<file path="src/rtl/alarm_ctrl.sv">
// rtl/alarm_ctrl.sv - alarm clock controller: arm, ring, snooze, stop and alarm-time load
module alarm_ctrl #(
    parameter int RING_SEC   = 60,
    parameter int SNOOZE_SEC = 300,
    parameter int MAX_SNOOZE = 3
) (
    input  logic       i_clock,
    input  logic       i_reset,
    input  logic       i_sec_tick,
    input  logic [7:0] i_hr,
    input  logic [7:0] i_mins,
    input  logic [7:0] i_secs,
    input  logic       i_am,
    input  logic       i_arm_en,
    input  logic       i_load,
    input  logic [7:0] i_ld_hr,
    input  logic [7:0] i_ld_min,
    input  logic       i_ld_am,
    input  logic       i_snooze,
    input  logic       i_stop,
    output logic       o_buzzer,
    output logic       o_snoozing,
    output logic [7:0] o_al_hr,
    output logic [7:0] o_al_min,
    output logic       o_al_am,
    output logic [1:0] o_snooze_left,
    output logic       o_load_err
);

    typedef enum logic [1:0] {
        DISARMED = 2'd0,
        ARMED    = 2'd1,
        RINGING  = 2'd2,
        SNOOZE   = 2'd3
    } state_t;

    localparam logic [15:0] RING_LAST   = 16'(RING_SEC - 1);
    localparam logic [15:0] SNOOZE_LAST = 16'(SNOOZE_SEC - 1);
    localparam logic [1:0]  SNZ_MAX     = 2'(MAX_SNOOZE);

    state_t      r_state;
    state_t      w_next;
    logic [15:0] r_sec_cnt;
    logic        r_match_q;
    logic [7:0]  r_al_hr;
    logic [7:0]  r_al_min;
    logic        r_al_am;
    logic [1:0]  r_snooze_left;
    logic        r_load_err;

    logic w_match;
    logic w_trigger;
    logic w_ld_state_ok;
    logic w_ld_range_ok;
    logic w_ld_accept;
    logic w_state_change;
    logic w_timed;

    // Match is taken against the stored alarm, so a same-cycle load cannot affect it
    assign w_match   = (i_hr == r_al_hr) && (i_mins == r_al_min) &&
                       (i_am == r_al_am) && (i_secs == 8'd0);
    assign w_trigger = w_match && !r_match_q;

    assign w_ld_state_ok = (r_state == DISARMED) || (r_state == ARMED);
    assign w_ld_range_ok = (i_ld_hr >= 8'd1) && (i_ld_hr <= 8'd12) && (i_ld_min <= 8'd59);
    assign w_ld_accept   = i_load && w_ld_state_ok && w_ld_range_ok;

    assign w_state_change = (w_next != r_state);
    assign w_timed        = (r_state == RINGING) || (r_state == SNOOZE);

    always_comb begin
        w_next = r_state;
        case (r_state)
            DISARMED: begin
                if (i_arm_en) w_next = ARMED;
            end
            ARMED: begin
                if (!i_arm_en)      w_next = DISARMED;
                else if (w_trigger) w_next = RINGING;
            end
            RINGING: begin
                if (!i_arm_en)                                  w_next = DISARMED;
                else if (i_stop)                                w_next = ARMED;
                else if (i_snooze && (r_snooze_left != 2'd0))   w_next = SNOOZE;
                else if (i_sec_tick && (r_sec_cnt == RING_LAST)) w_next = ARMED;
            end
            SNOOZE: begin
                if (!i_arm_en)                                    w_next = DISARMED;
                else if (i_stop)                                  w_next = ARMED;
                else if (i_sec_tick && (r_sec_cnt == SNOOZE_LAST)) w_next = RINGING;
            end
            default: w_next = DISARMED;
        endcase
    end

    always_ff @(posedge i_clock) begin
        if (i_reset) begin
            r_state       <= DISARMED;
            r_sec_cnt     <= 16'd0;
            r_match_q     <= 1'b0;
            r_al_hr       <= 8'h0C;
            r_al_min      <= 8'h00;
            r_al_am       <= 1'b1;
            r_snooze_left <= SNZ_MAX;
            r_load_err    <= 1'b0;
        end else begin
            r_state   <= w_next;
            r_match_q <= w_match;

            // The tick seen in the transition cycle is dropped by the clear
            if (w_state_change)
                r_sec_cnt <= 16'd0;
            else if (i_sec_tick && w_timed)
                r_sec_cnt <= r_sec_cnt + 16'd1;

            if (w_state_change && ((w_next == ARMED) || (w_next == DISARMED)))
                r_snooze_left <= SNZ_MAX;
            else if ((r_state == RINGING) && (w_next == SNOOZE) && (r_snooze_left != 2'd0))
                r_snooze_left <= r_snooze_left - 2'd1;

            if (w_ld_accept) begin
                r_al_hr  <= i_ld_hr;
                r_al_min <= i_ld_min;
                r_al_am  <= i_ld_am;
            end
            r_load_err <= i_load && !w_ld_accept;
        end
    end

    assign o_buzzer      = (r_state == RINGING);
    assign o_snoozing    = (r_state == SNOOZE);
    assign o_al_hr       = r_al_hr;
    assign o_al_min      = r_al_min;
    assign o_al_am       = r_al_am;
    assign o_snooze_left = r_snooze_left;
    assign o_load_err    = r_load_err;

endmodule

</file>
<file path="config.mk">
export PLATFORM = asap7
export DESIGN_NAME = alarm_ctrl
export DESIGN_NICKNAME = d
export VERILOG_FILES = /design/src/rtl/alarm_ctrl.sv
export SDC_FILE = /design/constraint.sdc
export NUM_CORES = 1
export LEC_CHECK = 0
export ABC_AREA = 1
export BUFFER_PORTS_ARGS = -buffer_cell BUFx2_ASAP7_75t_R
export CELL_PAD_IN_SITES_DETAIL_PLACEMENT = 0
export CELL_PAD_IN_SITES_GLOBAL_PLACEMENT = 2
export CORE_UTILIZATION = 37
export CORNER = BC
export DETAILED_ROUTE_END_ITERATION = 8
export PLACE_DENSITY = 0.94
export RECOVER_POWER = 100
export SLEW_MARGIN = 20
export SYNTH_ARGS = -nofsm -noshare
export SYNTH_HDL_FRONTEND = slang
export SYNTH_SLANG_ARGS = --single-unit
export TNS_END_PERCENT = 1
</file>
<file path="constraint.sdc">
# times in ps, capacitances in fF
create_clock -name i_clock -period 530 [get_ports i_clock]
set_input_delay 79.5 -clock i_clock [delete_from_list [all_inputs] [get_ports i_clock]]
set_output_delay 79.5 -clock i_clock [all_outputs]
set_load 3 [all_outputs]
</file>
==> metrics.cfg, run 1 <==
[global_route]
busiest_layer = M3
grt_pass1_vias = 2811
grtUsagem3_pct = 11.64
grt.total_usage_pct = 5.957
grt_pass1_wl_mm = 1.185
m2_usage_pct = 11.54
grt_overflow = 0
grt_max_degree = 25
use_m4_pct = 4.053

[placed_design]
dp_hpwl_microns = 609.1
gp_congestion = 0.5558
portBuffers = 70
place_ws_ps = 237.6

[critical_path]
required_ps = 564
critPathBufInv = 2
path_cells = INVx1, OA21x2, OAI21x1, NAND2x1, AND2x4, AOI21x1, NOR2x2, INVx1, NAND2x1, NOR2x1
critPathSlowestCell = NAND2x1
crit_fanout = 16
critPathArrivalTime_ps = 355
end_kind = register
cpPeakStageDelay_ps = 83
crit_family = simple AND/OR/NAND/NOR gates
worstSetupPathType = register to register
cp-start-kind = register

[routing]
dr.pass1.iters = 2
route.vias.total = 2679
wirelength_microns = 711
ant_nets = 0
dr.first_iter.drc_count = 35
routedWlPerCell_microns = 1.506
route.detailed.drc = 0
via_per_inst = 5.676

[floorplanning]
rows = 38
core_sq_um = 106.4
dieArea_sq_um = 154.6
die_w_microns = 12.43
die_h_microns = 12.43
pin_count = 71
start_util_pct = 37.86

[timing]
post-route-period-util_pct = 60.57
max_freq_mhz = 3115
setup_slack_ps = 209.0
relSlewSlack_pct = 39.47
skew_ps = 3.563
hold_viol_final = 0
holdWs_ps = 46.03
grt_setup_unrepaired = no
fin_tns_setup_ps = 0
worst-slew-pin-transition_ps = 193.7
setup_viol = 0
finalCriticalPeriod_ps = 321.0
drv_slew = 0

[layout]
areaGrowthSynthToFinish_pct = 17.67
multiInputGateArea_sq_um = 25.62
nFillCells = 574
final_cell_mix = BUFx2, INVx1, NAND2x1
seqCellArea_sq_um = 11.37
antennaDiodeCount = 0
nets = 444
drive_above_1_share_pct = 41.92
final_common_cell = BUFx2

[clocking]
post_cts.repair.setup_buffers = 0
cts_tree = done
clock_latency_ps = 39
clkTransAtPathRegs_ps = 26
cts_buffer_depth = 2
numClockSinks = 39
cts_root_buf = BUFx2
cts_resized = 0
cts_max_level = 2
ctsHoldBuffers = 0
cts_buffers = 5

[synthesis]
ys_seq_elements = 39
syn_area_sq_um = 40.27
yosys_warnings = 1
synth_area_per_cell_sq_um = 0.1239
ys_seq_area_share_pct = 28.24
synth_cell_types = 30
synthCells = 325
synth_nets = 374

[min_path]
hp-class = register to register

[job]
maxCapViolations = 0

[power_and_ir_drop]
ir_drop_mv = 1.303
leakage_nw = 29.88
p_per_area_nw_per_um2 = 4484

[outcome]
status = complete, no violations

-- state kept, by name, indices dropped and copies added (netlist names) --
register       count
o_snooze_left      2
o_al_am            1
r_state            2
o_al_min           8
o_load_err         1
r_sec_cnt         16
o_al_hr            8
r_match_q          1
-- power by group --
part           total [mW]  switching (mW)  internal, mW
logic              0.0346          0.0177        0.0169
clock network      0.0667          0.0364        0.0302
registers           0.111        0.000705         0.111
-- path summary, 6_finish.rpt --
kind                                        from               end  slack (ps)  depth (start not counted)
worst max-delay path                  r_state[1]     r_sec_cnt[14]         209                         10
worst max register to register        r_state[1]     r_sec_cnt[14]         209                         10
worst min-delay path            o_snooze_left[1]  o_snooze_left[1]          46                          3
worst min register to register  o_snooze_left[1]  o_snooze_left[1]          46                          3
-- tightest hold or removal path: stages, from the launching register on --
cell	delay [ps]
DFFHQNx1	40
INVx1	9
OAI21x1	6
NAND2x1	6
-- Yosys cell counts (all sizes together) --
library cell   n  area share, %
AOI21          7            2.0
AND2          12            2.8
XNOR2          9            3.6
OR4            1           0.25
XOR2          27             11
NAND2         42            9.6
OA211         10            2.9
NOR3           6            2.4
AND3          11            2.5
OAI21          9            2.6
AND5           4            1.2
OR3            1           0.25
AND4           6            1.5
NOR2          52             13
AO21          12            2.6
OA21           5            1.3
OR2            4           0.87
DFFHQN        39             28
NAND3          9            3.6
BUF            7            2.1
INV           52            5.9
-- cell families (layout without fill, tap and decap cells) --
family,after synthesis,after routing,share of synthesized area (%)
and+or+nand+nor,148,148,37.98
AOI/OAI and AO/OA,43,43,11.40
DFF,39,39,28.24
xor gates and xnor gates,36,36,14.37
buffers and inverters,59,130,8.001
-- area by class of cell --
class                           count  share of cell area [%]
Multi-Input combinational cell    227                   54.06
Tap cell                           76                   4.677
Timing Repair Buffer               70                   10.77
Inverter                           52                   4.923
Sequential cell                    39                   24.00
Clock buffer                        8                   1.569
-- metal layers --
metal	routed length, microns	up-vias	part of all wire (%)
M3	325	117	46
M7	0	-	0
M4	77	40	11
M6	0	0	0
M5	31	0	4.4
M1	-	1159	-
M2	277	1363	39
-- through the flow --
step           power (mW)  cell area, sq um  utilization, %  instances
6_report           0.2125             47.39           44.55        472
3_3_place_gp       0.1506             46.73           43.93        464
4_1_cts            0.2146             47.47           44.63        472
3_5_place_dp       0.1508             46.73           43.93        464
5_1_grt            0.2196             47.39           44.55        472
2_1_floorplan      0.1394             40.27               -        325
No activity file was read; power rests on OpenSTA's default activity.
==> run 2: changes to the inputs <==
CORE_UTILIZATION = 31   (was 37)
PLACE_DENSITY = 0.85   (was 0.94)
clock period = 285 ps   (was 530 ps; I/O delays follow)
==> metrics.cfg, run 2 (same netlist as run 1, synthesis figures left out) <==
[outcome]
status = complete, no violations

[layout]
regMostFlops = r_sec_cnt
nets = 446
finalNonFillerCells = 480
areaGrowthSynthToFinish_pct = 19.19
seqCellArea_sq_um = 11.37
drive_above_1_share_pct = 40.95
final_common_cell = BUFx2
nFillCells = 622
largest_reg_flops = 16
multiInputGateArea_sq_um = 25.33
antennaDiodeCount = 0
final_cell_mix = BUFx2, INVx1, NOR2x1

[power_and_ir_drop]
p_per_area_nw_per_um2 = 9664
ir_drop_mv = 3.412
power_frac_seq_pct = 44.7
leakage_nw = 30.69
cellInternalPower_uw = 355.1
p_clk_share_pct = 41.2
power_switching_uw = 108.8
power_uw = 463.9
sw_frac_of_total_pct = 23.45
combPwrFrac_pct = 14.1

[routing]
routedWlPerCell_microns = 1.573
dr.first_iter.drc_count = 19
via_per_inst = 5.544
wirelength_microns = 755
route.vias.total = 2661
route.detailed.drc = 0
ant_nets = 0
dr.pass1.iters = 3

[timing]
grt_setup_unrepaired = no
max_freq_mhz = 3966
post-route-period-util_pct = 88.46
drv_slew = 0
skew_ps = 3.122
fin_tns_setup_ps = 0
finalCriticalPeriod_ps = 252.1
setup_viol = 0
relSlewSlack_pct = 63.52
worst-slew-pin-transition_ps = 116.7
hold_viol_final = 0

[floorplanning]
die_w_microns = 13.40
die_h_microns = 13.40
start_util_pct = 32.08
dieArea_sq_um = 179.5
rows = 41
pin_count = 71
core_sq_um = 125.5

[global_route]
grt.total_usage_pct = 5.458
grt_pass1_vias = 2731
grt_overflow = 0
grt_pass1_wl_mm = 1.230
m2_usage_pct = 11.12
busiest_layer = M2
grt_max_degree = 20
grtUsagem3_pct = 10.17
use_m4_pct = 4.057

[job]
maxCapViolations = 0

[critical_path]
r2r_slack_ps = 33
reg2reg_to = r_sec_cnt[5]
end_kind = register
critPathArrivalTime_ps = 285
reg2reg_from = r_state[1]
crit_end = r_sec_cnt[5]
crit_path_start = r_state[1]
r2r_cells = 11
cp-start-kind = register
worstSetupPathType = register to register
crit_fanout = 16
required_ps = 318

[clocking]
ctsHoldBuffers = 0
cts_buffer_depth = 2
clock_latency_ps = 43
post_cts.repair.setup_buffers = 0
numClockSinks = 39
cts_buffers = 5
cts_root_buf = BUFx4
cts_resized = 0
cts_max_level = 2
cts_tree = done
clkTransAtPathRegs_ps = 18

[placed_design]
dp_hpwl_microns = 645.2
gp_congestion = 0.5313
dp.cells = 472
portBuffers = 70

[min_path]
hp-class = input pin to register

[run 2: cell count changes in the layout (fill, tap and decap cells not counted)]
cell     before  now
BUFx24        0    1
NAND2x1      40   39
BUFx4         0    5
BUFx6f        0    1
BUFx2        77   72
NOR2x1       39   45
NOR2x2       13    7
NAND2x2       2    3
[run 2: routing by layer]
layer  wire (microns)  up-vias  part of all wire (%)
M1                  -     1165                     -
M5                 26        0                   3.4
M2                304     1358                    40
M6                  0        0                     0
M3                335      108                    44
M7                  0        -                     0
M4                 87       30                    12
[run 2: power groups by stage]
stage	Sequential (mW)	Combinational [mW]	Clock (mW)
finish	0.207	0.0653	0.191
global route	0.207	0.0683	0.201
CTS	0.207	0.0667	0.195
detailed placement	0.215	0.0666	0
global placement	0.215	0.0664	0
floorplan	0.214	0.0448	0
[run 2: per-stage QoR]
stage / util, % / setup WS [ps] / hold slack (ps) / cell area (sq um)
after floorplan: - / 60.18 / 39.07 / 40.27
after global placement: 37.55 / 42.40 / 45.67 / 47.14
after detailed placement: 37.55 / 40.87 / 45.72 / 47.14
after CTS: 38.55 / 45.07 / 9.863 / 48.39
after global routing: 38.23 / 20.21 / 9.881 / 48.00
final: 38.23 / 32.88 / 11.32 / 48.00
[run 2: worst min path at each step]
stage,slack [ps],end,cells past startpoint,start
6_report,11,r_state[0],2,i_reset
5_1_grt,10,r_state[0],2,i_reset
4_1_cts,10,r_state[0],2,i_reset
3_5_place_dp,46,o_snooze_left[1],3,o_snooze_left[1]
3_3_place_gp,46,o_snooze_left[1],3,o_snooze_left[1]
2_1_floorplan,39,r_state[0],1,i_reset
[run 2: worst max-delay path, stage by stage (launching register included)]
cell,delay [ps]
DFFHQNx1,65
INVx1,36
OA21x2,23
OAI21x1,6
NAND2x1,8
AND2x4,16
AOI21x1,18
NOR2x2,13
INVx2,10
NAND2x2,7
BUFx6f,19
NOR2x1,11
[run 2: final cells by class]
cell class	instances	share of cell area, %
Timing Repair Buffer	72	11.09
Sequential cell	39	23.69
Tap cell	82	4.982
Inverter	52	4.860
Clock buffer	8	2.612
Multi-Input combinational cell	227	52.76
==> run 3: changes to the inputs <==
--- a/config.mk
+++ b/config.mk
@@ -7,3 +7,2 @@
 export LEC_CHECK = 0
-export ABC_AREA = 1
 export BUFFER_PORTS_ARGS = -buffer_cell BUFx2_ASAP7_75t_R
@@ -11,3 +10,3 @@
 export CELL_PAD_IN_SITES_GLOBAL_PLACEMENT = 2
-export CORE_UTILIZATION = 31
+export CORE_UTILIZATION = 29
 export CORNER = BC
--- a/constraint.sdc
+++ b/constraint.sdc
@@ -4,2 +4,2 @@
 set_output_delay 42.75 -clock i_clock [all_outputs]
-set_load 3 [all_outputs]
+set_load 1 [all_outputs]
==> metrics.cfg, run 3 <==
[layout]
regMostFlops = r_sec_cnt
antennaDiodeCount = 0
final_area_sq_um = 37.47
final_cell_mix = BUFx2, DFFHQNx1, INVx1
nets = 359
largest_reg_flops = 16
drive_above_1_share_pct = 44.05
final_common_cell = BUFx2
areaGrowthSynthToFinish_pct = 25.24

[synthesis]
syn_area_sq_um = 29.92
yosys_warnings = 1
ys_seq_elements = 39
ys_seq_area_share_pct = 38.01
yosys-top-cells-count = DFFHQNx1, INVx1, NAND2x1
synth_top_area_cell = DFFHQNx1
yosysMostFrequentCell = DFFHQNx1
synth_cell_types = 27
yosys-top-cells-area = DFFHQNx1, XNOR2x2, NAND2x1
async_flop_share_pct = 0
synth_top_area_share_pct = 38.01
synth_nets = 285
synthCells = 236
synth_area_per_cell_sq_um = 0.1268
synthFlopType = DFFHQNx1

[clocking]
cts_root_buf = BUFx2
clock_latency_ps = 41
cts_resized = 0
clkTransAtPathRegs_ps = 29
cts_buffer_depth = 2
cts_buffers = 5
post_cts.repair.setup_buffers = 0
ctsHoldBuffers = 0
numClockSinks = 39
cts_max_level = 2
cts_tree = done

[timing]
max_freq_mhz = 3930
relSlewSlack_pct = 75.13
drv_slew = 0
hold_viol_final = 0
fin_tns_setup_ps = 0
skew_ps = 4.103
grt_setup_unrepaired = no
finalCriticalPeriod_ps = 254.5
worst-slew-pin-transition_ps = 79.59
setup_viol = 0
post-route-period-util_pct = 89.28

[power_and_ir_drop]
leakage_nw = 23.79
p_per_area_nw_per_um2 = 9377
ir_drop_mv = 3.035

[critical_path]
critPathArrivalTime_ps = 294
required_ps = 325
critPathSlowestCell = DFFHQNx1
cp-start-kind = register
critical_path_depth = 7
crit_fanout = 16
r2r_cells = 7
path_cells = XNOR2x2, OR4x1, OR5x1, OA21x2, OA211x2, AO21x1, AND2x2
worstSetupPathType = register to register
cpPeakStageDelay_ps = 49
end_kind = register
critPathBufInv = 0
crit_family = simple AND/OR/NAND/NOR gates

[routing]
dr.first_iter.drc_count = 41
ant_nets = 0
route.vias.total = 2248
dr.pass1.iters = 2
wirelength_microns = 614
routedWlPerCell_microns = 1.595
route.detailed.drc = 0
via_per_inst = 5.839

[global_route]
grt_pass1_wl_microns = 987
grt.total_usage_pct = 5.139
grt_pass1_vias = 2262
grt_overflow = 0
grt_max_degree = 17

[placed_design]
gp_congestion = 0.5278
dpl_cell_area_sq_um = 36.93
dp_hpwl_microns = 499.9
portBuffers = 70

[outcome]
status = complete, no violations

[job]
maxCapViolations = 0

[floorplanning]
die_h_microns = 12.16
pin_count = 71
core_sq_um = 100.9
dieArea_sq_um = 147.8
die_w_microns = 12.16
start_util_pct = 29.66
rows = 37

[min_path]
min_path_cells = 2
hp-class = input pin to register

[run 3: cell types whose count changed after synthesis, moves of 8 or more]
cell     before  now
AND3x1        9   19
INVx1        46   38
NAND2x1      39   22
NAND3x1       9    1
NOR2x1       39    6
NOR2x2       13    0
OR4x1         1   17
XNOR2x2       9   21
XOR2x2       26    3
[run 3: final timing paths]
| check | start | to | slack (ps) |
|---|---|---|---|
| min reg2reg | o_snooze_left[1] | o_snooze_left[1] | 44 |
| max | o_al_hr[3] | r_sec_cnt[1] | 31 |
| min | i_load | o_load_err | 10 |
| max reg2reg | o_al_hr[3] | r_sec_cnt[1] | 31 |
[run 3: worst reg2reg max path, stage by stage (launching register included)]
cell      delay [ps]
DFFHQNx1          49
XNOR2x2           28
OR4x1             29
OR5x1             30
OA21x2            20
OA211x2           23
AO21x1            41
AND2x2            33
[run 3: final cells by class]
class	instances	area (sq um)
Clock buffer	6	0.4374
Clock inverter	2	0.1458
Fill cell	528	63.41
Multi-Input combinational cell	152	16.29
Timing Repair Buffer	74	5.409
Tap cell	74	2.158
Sequential cell	39	11.37
Inverter	38	1.662
[run 3: per-layer routing]
metal	global-route usage [%]	vias to the layer above	share of wire [%]	wire, microns
M1	-	943	-	-
M2	11.03	1156	42	255
M3	8.769	117	41	254
M4	3.924	32	13	77
M5	1.862	0	4.4	27
M6	0	0	0	0
M7	0	-	0	0
[run 3: cells by family after synthesis]
kind of cell              share of synthesized area [%]
xor gates and xnor gates                          12.87
and+or+nand+nor                                   31.53
AOI/OAI and AO/OA                                 10.04
buffers and inverters                             7.554
DFF                                               38.01
[run 3: power breakdown]
| group | switching [mW] | total (mW) | internal, mW |
|---|---|---|---|
| clock network | 0.0719 | 0.104 | 0.0322 |
| registers | 0.000887 | 0.206 | 0.206 |
| logic | 0.0166 | 0.0409 | 0.0243 |
| total | 0.0894 | 0.351 | 0.262 |
[run 3: stage by stage]
stage,hold WS [ps],setup WS [ps],util [%],total power [mW],std cells
after floorplan,39.05,39.50,-,0.2360,236
after detailed placement,43.17,21.16,36.61,0.2558,377
after CTS,8.597,29.78,37.19,0.3546,385
final,9.536,30.55,37.14,0.3514,385
after global routing,6.627,21.41,37.14,0.3619,385
after global placement,42.67,22.92,36.61,0.2558,377
